<file path="config.mk">
export PLATFORM = asap7
export DESIGN_NAME = bip_control
export DESIGN_NICKNAME = d
export VERILOG_FILES = /design/src/rtl/bip_control.sv
export SDC_FILE = /design/constraint.sdc
export NUM_CORES = 1
export LEC_CHECK = 0
export ABC_AREA = 1
export BUFFER_PORTS_ARGS = -buffer_cell BUFx3_ASAP7_75t_R
export CORE_ASPECT_RATIO = 1.4
export CORE_MARGIN = 2.5
export CORE_UTILIZATION = 30
export CORNER = WC
export CTS_CLUSTER_SIZE = 25
export DETAILED_ROUTE_END_ITERATION = 16
export RECOVER_POWER = 50
export SLEW_MARGIN = 20
export SYNTH_ARGS = -nofsm -noshare
export SYNTH_HDL_FRONTEND = slang
export SYNTH_SLANG_ARGS = --single-unit
</file>
<file path="constraint.sdc">
# times in ps, capacitances in fF
create_clock -name Clk -period 1160 [get_ports Clk]
set_clock_uncertainty 20 [all_clocks]
set_input_delay 116 -clock Clk [delete_from_list [all_inputs] [get_ports Clk]]
set_output_delay 116 -clock Clk [all_outputs]
set_load 5 [all_outputs]
</file>
<file path="src/rtl/bip_control.sv">
// Instruction sequencer for the accumulator processor: owns PC and IR and runs
// a FETCH/EXEC loop, issuing one-cycle datapath strobes for each instruction.
module bip_control #(
    parameter int addr_bus    = 11,
    parameter int data_size   = 16,
    parameter int count_width = 32
) (
    input  logic                   Clk,
    input  logic                   Reset,
    input  logic                   Start,
    output logic [addr_bus-1:0]    Prog_Addr,
    input  logic [data_size-1:0]   Prog_Data,
    output logic [addr_bus-1:0]    Data_Addr,
    output logic                   Data_WrEn,
    output logic [data_size-1:0]   Operand,
    output logic [1:0]             SelA,
    output logic                   SelB,
    output logic                   Alu_Op,
    output logic                   WrAcc,
    output logic                   Busy,
    output logic                   Halted,
    output logic                   Bad_Op,
    output logic [count_width-1:0] Cycle_Count
);

    localparam int OPW = 5;

    localparam logic [OPW-1:0] OP_HLT  = 5'b00000;
    localparam logic [OPW-1:0] OP_STO  = 5'b00001;
    localparam logic [OPW-1:0] OP_LD   = 5'b00010;
    localparam logic [OPW-1:0] OP_LDI  = 5'b00011;
    localparam logic [OPW-1:0] OP_ADD  = 5'b00100;
    localparam logic [OPW-1:0] OP_ADDI = 5'b00101;
    localparam logic [OPW-1:0] OP_SUB  = 5'b00110;
    localparam logic [OPW-1:0] OP_SUBI = 5'b00111;

    typedef enum logic [1:0] {
        S_IDLE  = 2'd0,
        S_FETCH = 2'd1,
        S_EXEC  = 2'd2,
        S_HALT  = 2'd3
    } state_t;

    state_t                 r_state;
    logic [addr_bus-1:0]    r_pc;
    logic [data_size-1:0]   r_ir;
    logic [count_width-1:0] r_cnt;
    logic                   r_bad;
    logic                   r_wren;
    logic                   r_wracc;
    logic [1:0]             r_sela;
    logic                   r_selb;
    logic                   r_aluop;
    logic                   r_busy;
    logic                   r_halted;

    logic [OPW-1:0]         w_fetch_opc;
    logic [OPW-1:0]         w_ir_opc;
    logic                   w_ir_undef;
    logic                   w_ir_stop;
    logic [5:0]             w_fetch_ctrl;

    // Control word packing: {Data_WrEn, WrAcc, SelA[1:0], SelB, Alu_Op}
    function automatic logic [5:0] f_decode(input logic [OPW-1:0] opc);
        logic [5:0] ctrl;
        ctrl = 6'b0;
        case (opc)
            OP_STO:  ctrl = 6'b1_0_00_0_0;
            OP_LD:   ctrl = 6'b0_1_00_0_0;
            OP_LDI:  ctrl = 6'b0_1_01_0_0;
            OP_ADD:  ctrl = 6'b0_1_10_0_0;
            OP_ADDI: ctrl = 6'b0_1_10_1_0;
            OP_SUB:  ctrl = 6'b0_1_10_0_1;
            OP_SUBI: ctrl = 6'b0_1_10_1_1;
            default: ctrl = 6'b0;
        endcase
        return ctrl;
    endfunction

    assign w_fetch_opc  = Prog_Data[data_size-1 -: OPW];
    assign w_ir_opc     = r_ir[data_size-1 -: OPW];
    assign w_ir_undef   = (w_ir_opc > OP_SUBI);
    assign w_ir_stop    = (w_ir_opc == OP_HLT) || w_ir_undef;
    // Strobes are registered at the end of FETCH so they appear for exactly the EXEC cycle.
    assign w_fetch_ctrl = f_decode(w_fetch_opc);

    always_ff @(posedge Clk or negedge Reset) begin
        if (!Reset) begin
            r_state  <= S_IDLE;
            r_pc     <= '0;
            r_ir     <= '0;
            r_cnt    <= '0;
            r_bad    <= 1'b0;
            r_wren   <= 1'b0;
            r_wracc  <= 1'b0;
            r_sela   <= 2'b00;
            r_selb   <= 1'b0;
            r_aluop  <= 1'b0;
            r_busy   <= 1'b0;
            r_halted <= 1'b0;
        end else begin
            r_wren  <= 1'b0;
            r_wracc <= 1'b0;
            r_sela  <= 2'b00;
            r_selb  <= 1'b0;
            r_aluop <= 1'b0;
            case (r_state)
                S_IDLE: begin
                    if (Start) begin
                        r_state <= S_FETCH;
                        r_busy  <= 1'b1;
                    end
                end
                S_FETCH: begin
                    r_ir    <= Prog_Data;
                    r_pc    <= r_pc + addr_bus'(1);
                    r_cnt   <= r_cnt + count_width'(1);
                    r_state <= S_EXEC;
                    r_busy  <= 1'b1;
                    {r_wren, r_wracc, r_sela, r_selb, r_aluop} <= w_fetch_ctrl;
                end
                S_EXEC: begin
                    r_cnt <= r_cnt + count_width'(1);
                    if (w_ir_stop) begin
                        r_state  <= S_HALT;
                        r_busy   <= 1'b0;
                        r_halted <= 1'b1;
                        if (w_ir_undef) r_bad <= 1'b1;
                    end else begin
                        r_state <= S_FETCH;
                        r_busy  <= 1'b1;
                    end
                end
                S_HALT: begin
                    r_state  <= S_HALT;
                    r_busy   <= 1'b0;
                    r_halted <= 1'b1;
                end
                default: begin
                    r_state <= S_IDLE;
                    r_busy  <= 1'b0;
                end
            endcase
        end
    end

    assign Prog_Addr   = r_pc;
    assign Data_Addr   = r_ir[addr_bus-1:0];
    assign Operand     = {{(data_size-addr_bus){r_ir[addr_bus-1]}}, r_ir[addr_bus-1:0]};
    assign Data_WrEn   = r_wren;
    assign WrAcc       = r_wracc;
    assign SelA        = r_sela;
    assign SelB        = r_selb;
    assign Alu_Op      = r_aluop;
    assign Busy        = r_busy;
    assign Halted      = r_halted;
    assign Bad_Op      = r_bad;
    assign Cycle_Count = r_cnt;

endmodule

</file>
==> results of run 1 <==
==> power groups by stage <==
stage | combinational, W | sequential (W) | clock [W]
after floorplan | 0.0000914 | 0.0000697 | 0
after global placement | 0.000109 | 0.0000712 | 0
after detailed placement | 0.000112 | 0.0000715 | 0
after CTS | 0.000112 | 0.0000703 | 0.0000413
after global routing | 0.000114 | 0.0000709 | 0.0000433
final | 0.000108 | 0.0000699 | 0.0000404
==> critical path: stages, from the launching register on <==
cell                     delay, ps
DFFASRHQNx1_ASAP7_75t_R        120
INVx1_ASAP7_75t_R               57
NOR2x1_ASAP7_75t_R              98
NAND3x1_ASAP7_75t_R            112
NOR3x2_ASAP7_75t_R              52
INVx2_ASAP7_75t_R               22
OAI21x1_ASAP7_75t_R             22
NAND2x2_ASAP7_75t_R             19
==> state kept, by name, indices dropped and copies added (netlist names) <==
signal	cells
Alu_Op	1
Bad_Op	1
Busy	1
Cycle_Count	32
Data_WrEn	1
Halted	1
Prog_Addr	11
SelA	2
SelB	1
WrAcc	1
r_ir	16
r_state	2
==> worst min-delay path by stage <==
stage / endpoint / from
3_3_place_gp: Busy$_DFFE_PN0P_ / Busy$_DFFE_PN0P_
6_report: SelB$_DFF_PN0_ / Prog_Data[11]
3_5_place_dp: Busy$_DFFE_PN0P_ / Busy$_DFFE_PN0P_
2_1_floorplan: Busy$_DFFE_PN0P_ / Busy$_DFFE_PN0P_
4_1_cts: SelB$_DFF_PN0_ / Prog_Data[11]
5_1_grt: SelB$_DFF_PN0_ / Prog_Data[11]
==> Yosys cell counts (all sizes together) <==
cell type | number | area share, %
NAND2 | 43 | 7.1
NAND3 | 13 | 3.7
AOI21 | 8 | 1.5
XNOR2 | 1 | 0.29
OR3 | 4 | 0.58
AO21 | 21 | 3.0
OAI21 | 1 | 0.19
BUF | 32 | 4.3
NOR2 | 82 | 13
OR2 | 1 | 0.15
AOI22 | 1 | 0.24
DFFASRHQN | 70 | 44
OA21 | 3 | 0.51
OR4 | 1 | 0.17
NOR3 | 9 | 3.0
OA211 | 1 | 0.19
AND3 | 10 | 1.5
TIEHI | 1 | 0.073
INV | 90 | 6.7
AND2 | 10 | 1.5
XOR2 | 31 | 8.4
==> logic make-up after synthesis <==
kind of cell | Yosys count | synth area share, %
and+or+nand+nor | 173 | 30.50
other | 1 | 0.07257
AOI/OAI and AO/OA | 35 | 5.733
DFF | 70 | 44.03
xor gates and xnor gates | 32 | 8.684
buffers and inverters | 122 | 10.98
==> cell type report <==
class / instances / area [sq um]
Clock inverter: 5 / 0.4811
Inverter: 90 / 3.980
Clock buffer: 11 / 1.327
Sequential cell: 70 / 26.54
Fill cell: 1015 / 122.3
Multi-Input combinational cell: 240 / 26.64
Tap cell: 122 / 3.558
Tie cell: 70 / 3.062
Timing Repair Buffer: 101 / 8.704
==> metrics by stage <==
stage	power [W]	hold slack (ps)	cells	cell area [sq um]	setup slack, ps
floorplan	0.0001611	59.97	502	63.29	759.4
detailed placement	0.0001834	63.60	693	73.13	714.4
CTS	0.0002240	19.02	709	74.94	694.8
global route	0.0002278	15.48	709	74.29	567.6
global placement	0.0001803	64.08	691	72.87	650.4
finish	0.0002183	23.59	709	74.29	601.9
==> per-layer routing <==
layer / share of wire, % / track usage, %
M2: 32 / 7.745
M3: 50 / 9.226
M4: 14 / 3.298
M5: 3.7 / 1.502
M6: 0 / 0
M7: 0 / 0
==> qor.yml, run 1 <==
cts:
  cts_root_buffer: "BUFx4_ASAP7_75t_R"
  clock_edge_transition_at_the_registers_on_the_reported_setup_and_hold_paths_ps: 37
  postCtsSetupBuffers: 0
  cts_tree: "done"
  cts_hold_repair.buffers: 0
  tritoncts_num_sinks: 70
  insertion_delay_to_the_later_sink_of_the_worst_skew_pair_ps: 93
  number_of_levels_the_h_tree_was_split_into: 3
  post_cts_resized: 0
  cts.path.max_buffers: 2
  cts_buffer_count: 9
drt:
  m3RoutedLength_um: 660
  drc_errors: 0
  iter_0_drt_violations: 55
  totalWireLength_mm: 1.311
  viasPerCell: 5.250
  route.detailed.wl_per_inst_um: 1.849
  drt_pass1_iterations: 2
  postRouteAntennaNets: 0
  m2Wirelength_um: 416
  dr_wl_m4_um: 185
  detailroute.via_count: 3722
global_route:
  grt_pass1_vias: 3815
  grt.total_usage_pct: 4.451
  largest_net_degree_at_the_start_of_global_routing: 45
  overflow: 0
  grt_first_pass_wirelength_mm: 2.054
timing:
  setup-violations-final: 0
  max-slew-margin-rel_pct: 4.394
  report.final.hold_viol_count: 0
  worst_slew_pin_slew_ps: 305.9
  fin_tns_setup_ps: 0
  grt_setup_unrepaired: "no"
  number_of_max_slew_violations_in_the_final_report: 0
  timing.final.crit_share_pct: 48.11
  max_freq_mhz: 1792
  min_period_ps: 558.1
power_and_ir_drop:
  p_leak_nw: 761.7
  irDropWorstVdd_mv: 0.7597
  sw_frac_of_total_pct: 44.89
  combPwrFrac_pct: 49.5
  net-switching-power_w: 0.00009797
  p_int_w: 0.0001195
  power.density_nw_per_um2: 2938
  power.sequential.fraction_pct: 32.0
  power_frac_clock_pct: 18.5
final_layout:
  nNetsFinal: 601
  layout_common_cells: "INVx1_ASAP7_75t_R (87), BUFx3_ASAP7_75t_R (87), NOR2x1_ASAP7_75t_R (73)"
  area_growth_pct: 23.25
  drive_above_1_share_pct: 30.32
  antenna-diode-count: 0
  post-route-util_pct: 37.79
critical_path:
  required_time_at_the_worst_slack_endpoint_ps: 1204
  cp_data_arrival_time_ps: 603
  critical_path_class: "reg -> reg"
  reg2reg_depth: 7
  critical_path.reg2reg.startpoint: "r_state[1]$_DFFE_PN0P_"
  crit_path_start: "r_state[1]$_DFFE_PN0P_"
  crit_fanout: 14
  crit_end: "Prog_Addr[10]$_DFFE_PN0P_"
  cp-end-kind: "flop"
  timing.critical_path.from_type: "flop"
  ff2ff_setup_slack_ps: 602
  reg2reg_to: "Prog_Addr[10]$_DFFE_PN0P_"
place:
  routabilityCongestion: 0.5418
  port_buffers: 97
  dp.final_hpwl_mm: 1.102
synthesis:
  synth-warning-count: 1
  synth_seq_cells: 70
  syn_area_per_cell_sq_um: 0.1392
  netlist-cell-type-count: 31
  post_synth_instance_area_sq_um: 60.27
  synth.yosys.seq_area_share_pct: 44.03
  post_synth_inst_count: 433
min_path:
  timing.hold.worst_path_depth: 2
  worst_hold_path_type: "in -> reg"
die:
  floorplan.die.height_um: 21.77
  placement_rows: 61
  io-pin-count: 98
  initial_core_util_pct: 30.67
  die-width_um: 16.98
  area_of_the_die_sq_um: 369.7
  core_area_sq_um: 196.6
flow_run:
  max_cap_violations: 0
run_status:
  status: "completed"
(Power assumes the default switching activity.)
==> run 2, diff against run 1 <==
==> constraint.sdc (replaced) <==
# times in ps, capacitances in fF
create_clock -name Clk -period 573 [get_ports Clk]
set_clock_uncertainty 20 [all_clocks]
set_input_delay 57.3 -clock Clk [delete_from_list [all_inputs] [get_ports Clk]]
set_output_delay 57.3 -clock Clk [all_outputs]
set_load 5 [all_outputs]
==> qor.yml, run 2 (synthesis gave the netlist of run 1 again) <==
die:
  core_area_sq_um: 196.6  # unchanged
  area_of_the_die_sq_um: 369.7  # unchanged
  initial_core_util_pct: 30.67  # unchanged
  floorplan.die.height_um: 21.77  # unchanged
  io-pin-count: 98  # unchanged
  placement_rows: 61  # unchanged
  die-width_um: 16.98  # unchanged
critical_path:
  ff2ff_setup_slack_ps: 100  # -502 ps
  critical-path-slowest-cell: "DFFASRHQNx1_ASAP7_75t_R"
  critical_path_class: "reg -> reg"
  critical_path_depth: 5  # -2
  cp_data_arrival_time_ps: 516  # -87 ps
  timing.critical_path.max_delay_family: "buffers and inverters"
  reg2reg_depth: 5  # -2
  crit_path_start: "r_state[1]$_DFFE_PN0P_"
  critPathBufInv: 2  # unchanged
  worst_path_largest_cell_delay_ps: 120  # about the same
  crit_end: "r_ir[10]$_DFFE_PN0P_"
  cp-end-kind: "flop"
  timing.critical_path.from_type: "flop"
  required_time_at_the_worst_slack_endpoint_ps: 615  # -589 ps
  critical_path.reg2reg.startpoint: "r_state[1]$_DFFE_PN0P_"
  reg2reg_to: "r_ir[10]$_DFFE_PN0P_"
  crit_fanout: 27  # +13
  cell_by_cell_trace_of_the_critical_path: "INVx1, NOR2x2, BUFx2, NOR2x1, AO21x1"
final_layout:
  nNetsFinal: 643  # +7.0%
  antenna-diode-count: 0  # unchanged
  final_instance_area_sq_um: 77.13  # +3.8%
  area_growth_pct: 27.96
  drive_above_1_share_pct: 35.67  # +5.3 points
  final_common_cell: "INVx1_ASAP7_75t_R"
  largest_register_ffs: 32  # unchanged
  layout_common_cells: "INVx1_ASAP7_75t_R (87), BUFx2_ASAP7_75t_R (77), NOR2x1_ASAP7_75t_R (72)"
drt:
  viasPerCell: 5.176  # -1.4%
  drc_errors: 0  # unchanged
  drt_pass1_iterations: 2  # unchanged
  route.detailed.wl_per_inst_um: 1.795  # -2.9%
  iter_0_drt_violations: 40  # -27%
  postRouteAntennaNets: 0  # unchanged
  totalWireLength_mm: 1.346  # +2.7%
  detailroute.via_count: 3882  # +4.3%
min_path:
  timing.hold.worst_path_depth: 4  # +2
  worst_hold_path_type: "in -> reg"
timing:
  timing.final.crit_share_pct: 82.63  # +35 points
  worst_slew_pin_slew_ps: 179.5  # -126.5 ps
  number_of_max_slew_violations_in_the_final_report: 0  # unchanged
  fin_tns_setup_ps: 0  # unchanged
  grt_setup_unrepaired: "no"
  min_period_ps: 473.5  # -84.59 ps
  setup_ws_ps: 99.51  # -502.4 ps
  setup-violations-final: 0  # unchanged
  max-slew-margin-rel_pct: 43.92  # +40 points
  max_freq_mhz: 2112  # +18%
  report.final.hold_viol_count: 0  # unchanged
global_route:
  overflow: 0  # unchanged
  grt_pass1_vias: 3952  # +3.6%
  grt.total_usage_pct: 4.569  # +0.12 points
  largest_net_degree_at_the_start_of_global_routing: 51  # +13%
  grt_first_pass_wirelength_mm: 2.129  # +3.7%
power_and_ir_drop:
  p_leak_nw: 788.9  # +3.6%
  power.density_nw_per_um2: 5599  # +91%
  irDropWorstVdd_mv: 1.635  # +120%
place:
  postPlaceCellArea_sq_um: 73.06  # about the same
  dp.final_hpwl_mm: 1.102  # about the same
  routabilityCongestion: 0.5272  # -2.7%
  port_buffers: 97  # unchanged
  pre_cts_slack_ps: 97.08  # -617.3 ps
cts:
  cts.path.max_buffers: 2  # unchanged
  tritoncts_num_sinks: 70  # unchanged
  cts_root_buffer: "BUFx4_ASAP7_75t_R"
  clock_edge_transition_at_the_registers_on_the_reported_setup_and_hold_paths_ps: 35  # -2 ps
  insertion_delay_to_the_later_sink_of_the_worst_skew_pair_ps: 92  # about the same
  number_of_levels_the_h_tree_was_split_into: 3  # unchanged
  postCtsSetupBuffers: 0  # unchanged
  cts_buffer_count: 9  # unchanged
  cts_tree: "done"
run_status:
  status: "completed"
flow_run:
  max_cap_violations: 0  # unchanged
run 2: final cells by class:
class | instances | area [sq um]
timing repair buffer | 143 | 11.42
sequential | 70 | 26.54
clock buffer | 12 | 1.268
fill | 998 | 119.4
clock inverter | 3 | 0.2333
tie | 70 | 3.062
tap | 122 | 3.558
multi-input combinational | 240 | 27.08
inverter | 90 | 3.980
run 2: per-layer routing:
layer  share of wire [%]  wire [um]  global-route usage (%)
M7                     0          0                       0
M2                    32        424                   7.954
M3                    52        704                   9.853
M5                   3.2         43                   1.448
M6                     0          0                       0
M4                    13        174                   2.956
run 2: how the worst min path moves through the flow:
stage                      from                    to
5_1_grt           Prog_Data[13]  r_ir[13]$_DFFE_PN0P_
3_3_place_gp   Busy$_DFFE_PN0P_      Busy$_DFFE_PN0P_
4_1_cts           Prog_Data[13]   Data_WrEn$_DFF_PN0_
6_report          Prog_Data[13]   Data_WrEn$_DFF_PN0_
3_5_place_dp   Busy$_DFFE_PN0P_      Busy$_DFFE_PN0P_
2_1_floorplan             Reset      Alu_Op$_DFF_PN0_
run 2: power by group:
part	internal, W	switching (W)	total, W
sequential	0.000120	0.0000213	0.000141
combinational	0.0000811	0.000137	0.000219
clock	0.0000323	0.0000400	0.0000723
run 2: timing repair:
item                                   in CTS  in global routing
hold buffers                               38                  2
gates resized for setup                     0                  0
endpoints found under the hold margin      73                  9
run 2: tightest hold or removal path, cell delays in order:
cell and delay [ps]:
BUFx2_ASAP7_75t_R 20, BUFx3_ASAP7_75t_R 28, INVx1_ASAP7_75t_R 14, AND3x1_ASAP7_75t_R 24
run 2: metrics by stage:
step           total power (W)  hold slack [ps]  cells  util, %
6_report             0.0004319            6.417    750    39.24
5_1_grt              0.0004505            1.926    750    39.24
3_3_place_gp         0.0003652            63.50    693    37.17
4_1_cts              0.0004425            2.763    746    39.34
2_1_floorplan        0.0003255            9.052    502        -
3_5_place_dp         0.0003670            64.33    693    37.17
==> run 3, diff against run 2 <==
==> constraint.sdc (replaced) <==
# times in ps, capacitances in fF
create_clock -name Clk -period 420 [get_ports Clk]
set_clock_uncertainty 20 [all_clocks]
set_input_delay 42 -clock Clk [delete_from_list [all_inputs] [get_ports Clk]]
set_output_delay 42 -clock Clk [all_outputs]
set_load 5 [all_outputs]
==> qor.yml, run 3 (synthesis gave the netlist of run 1 again) <==
cts:
  cts_buffer_count: 9  # unchanged
  cts.path.max_buffers: 2  # unchanged
  cts_root_buffer: "BUFx4_ASAP7_75t_R"
  tritoncts_num_sinks: 70  # unchanged
  insertion_delay_to_the_later_sink_of_the_worst_skew_pair_ps: 93  # about the same
  clock_edge_transition_at_the_registers_on_the_reported_setup_and_hold_paths_ps: 34  # about the same
  number_of_levels_the_h_tree_was_split_into: 3  # unchanged
  cts_tree: "done"
global_route:
  grt_first_pass_wirelength_mm: 2.173  # +2.1%
  grt_pass1_vias: 4083  # +3.3%
  overflow: 0  # unchanged
  largest_net_degree_at_the_start_of_global_routing: 33  # -35%
  grt.total_usage_pct: 4.654  # +0.085 points
power_and_ir_drop:
  p_leak_nw: 827.5  # +4.9%
  power.density_nw_per_um2: 7881  # +41%
  irDropWorstVdd_mv: 2.423  # +48%
place:
  pre_cts_slack_ps: 5.785  # -91.29 ps
  dp.final_hpwl_mm: 1.140  # +3.5%
  port_buffers: 97  # unchanged
  postPlaceCellArea_sq_um: 73.91  # +1.2%
  routabilityCongestion: 0.5329  # +1.1%
  placedCellCount: 704  # +1.6%
timing:
  max-slew-margin-rel_pct: 29.02  # -15 points
  fin_tns_setup_ps: 0  # unchanged
  setup_ws_ps: 12.52  # -86.99 ps
  grt_setup_unrepaired: "yes"
  report.final.hold_viol_count: 0  # unchanged
  max_freq_mhz: 2454  # +16%
  min_period_ps: 407.5  # -66.01 ps
  worst_slew_pin_slew_ps: 227.1  # +47.66 ps
  setup-violations-final: 0  # unchanged
  timing.final.crit_share_pct: 97.02  # +14 points
  number_of_max_slew_violations_in_the_final_report: 0  # unchanged
flow_run:
  max_cap_violations: 0  # unchanged
drt:
  totalWireLength_mm: 1.375  # +2.2%
  postRouteAntennaNets: 0  # unchanged
  route.detailed.wl_per_inst_um: 1.788  # -0.37%
  drc_errors: 0  # unchanged
  drt_pass1_iterations: 4  # +2
  iter_0_drt_violations: 57  # +43%
  viasPerCell: 5.205  # +0.57%
  detailroute.via_count: 4003  # +3.1%
critical_path:
  required_time_at_the_worst_slack_endpoint_ps: 464  # -151 ps
  critical_path_class: "reg -> reg"
  crit_fanout: 5  # -81%
  cp_data_arrival_time_ps: 452  # -64 ps
  critical_path.reg2reg.startpoint: "r_state[1]$_DFFE_PN0P_"
  timing.critical_path.from_type: "flop"
  reg2reg_to: "Cycle_Count[31]$_DFFE_PN0P_"
  cp-end-kind: "flop"
  reg2reg_depth: 6  # +1
  ff2ff_setup_slack_ps: 13  # -87 ps
die:
  initial_core_util_pct: 30.67  # unchanged
  core_area_sq_um: 196.6  # unchanged
  die-width_um: 16.98  # unchanged
  floorplan.die.height_um: 21.77  # unchanged
  placement_rows: 61  # unchanged
  io-pin-count: 98  # unchanged
  area_of_the_die_sq_um: 369.7  # unchanged
final_layout:
  layout.cells.non_filler: 769  # +2.5%
  drive_above_1_share_pct: 37.71  # +2.0 points
  area_growth_pct: 30.94
  antenna-diode-count: 0  # unchanged
  nNetsFinal: 661  # +2.8%
  post-route-util_pct: 40.15  # +0.91 points
  final_instance_area_sq_um: 78.92  # +2.3%
  largest_register_ffs: 32  # unchanged
  layout_common_cells: "BUFx2_ASAP7_75t_R (87), INVx1_ASAP7_75t_R (86), BUFx3_ASAP7_75t_R (73)"
  final_common_cell: "BUFx2_ASAP7_75t_R"
  fillerInstances: 990  # -0.80%
min_path:
  worst_hold_startpoint: "Prog_Data[15]"
  worst_hold_path_type: "in -> reg"
  holdPathEnd: "r_ir[15]$_DFFE_PN0P_"
  timing.hold.worst_path_depth: 5  # +1
run_status:
  status: "completed"
==> run 3: cell types whose count changed in the layout (fill, tap and decap cells not counted), sizes merged <==
cell,previous run,this run
INV,93,94
BUF,155,173
==> run 3: timing repair <==
| action | in CTS | in global routing |
|---|---|---|
| setup endpoints to repair | 0 | 9 |
| gates resized for setup | 0 | 3 |
| setup buffers | 0 | 10 |
| hold buffers | 38 | 1 |
| endpoints found under the hold margin | 56 | 2 |
==> run 3: layout make-up <==
| class | instances | area (sq um) | share of cell area [%] |
|---|---|---|---|
| multi-input combinational | 240 | 27.08 | 34.31 |
| sequential | 70 | 26.54 | 33.62 |
| timing repair buffer | 161 | 12.87 | 16.31 |
| inverter | 90 | 4.010 | 5.080 |
| tap | 122 | 3.558 | 4.508 |
| tie | 70 | 3.062 | 3.880 |
| clock buffer | 12 | 1.473 | 1.866 |
| clock inverter | 4 | 0.3353 | 0.4249 |
==> run 3: stage by stage <==
| stage | power, W | hold slack, ps |
|---|---|---|
| floorplan | 0.0004439 | -6.248 |
| global placement | 0.0005064 | 52.64 |
| detailed placement | 0.0005087 | 52.43 |
| CTS | 0.0006244 | 0.4659 |
| global route | 0.0006475 | 0.05836 |
| finish | 0.0006220 | 5.082 |
==> run 3: how the worst max path moves through the flow <==
stage | startpoint | endpoint | slack, ps | depth (start not counted)
final | r_state[1]$_DFFE_PN0P_ | Cycle_Count[31]$_DFFE_PN0P_ | 13 | 6
after global routing | r_state[1]$_DFFE_PN0P_ | Cycle_Count[30]$_DFFE_PN0P_ | -2 | 7
after global placement | r_state[1]$_DFFE_PN0P_ | Cycle_Count[30]$_DFFE_PN0P_ | 11 | 7
after CTS | r_state[1]$_DFFE_PN0P_ | Cycle_Count[30]$_DFFE_PN0P_ | 4 | 7
after detailed placement | r_state[1]$_DFFE_PN0P_ | Cycle_Count[30]$_DFFE_PN0P_ | 6 | 7
after floorplan | r_state[1]$_DFFE_PN0P_ | Prog_Addr[10]$_DFFE_PN0P_ | 19 | 7
==> run 3: critical path, stage by stage (launching register included) <==
cell	delay, ps
DFFASRHQNx1_ASAP7_75t_R	125
BUFx3_ASAP7_75t_R	46
XOR2x2_ASAP7_75t_R	56
NAND2x2_ASAP7_75t_R	33
NOR2x2_ASAP7_75t_R	24
NAND3x1_ASAP7_75t_R	36
XOR2x1_ASAP7_75t_R	38
==> run 3: report_power, final <==
group	switching [W]	leakage (nW)	internal, W	total (W)
combinational	0.000194	651	0.000126	0.000321
sequential	0.0000266	145	0.000163	0.000190
clock	0.0000573	31.0	0.0000541	0.000111
total	0.000278	828	0.000343	0.000622
==> run 3: per-layer routing <==
| metal | GRT usage, % | wire length, um | share of wire [%] | vias up |
|---|---|---|---|---|
| M1 | - | - | - | 1589 |
| M2 | 8.047 | 438 | 32 | 2188 |
| M3 | 10.18 | 718 | 52 | 170 |
| M4 | 3.202 | 179 | 13 | 56 |
| M5 | 1.158 | 38 | 2.8 | 0 |
| M6 | 0 | 0 | 0 | 0 |
| M7 | 0 | 0 | 0 | - |
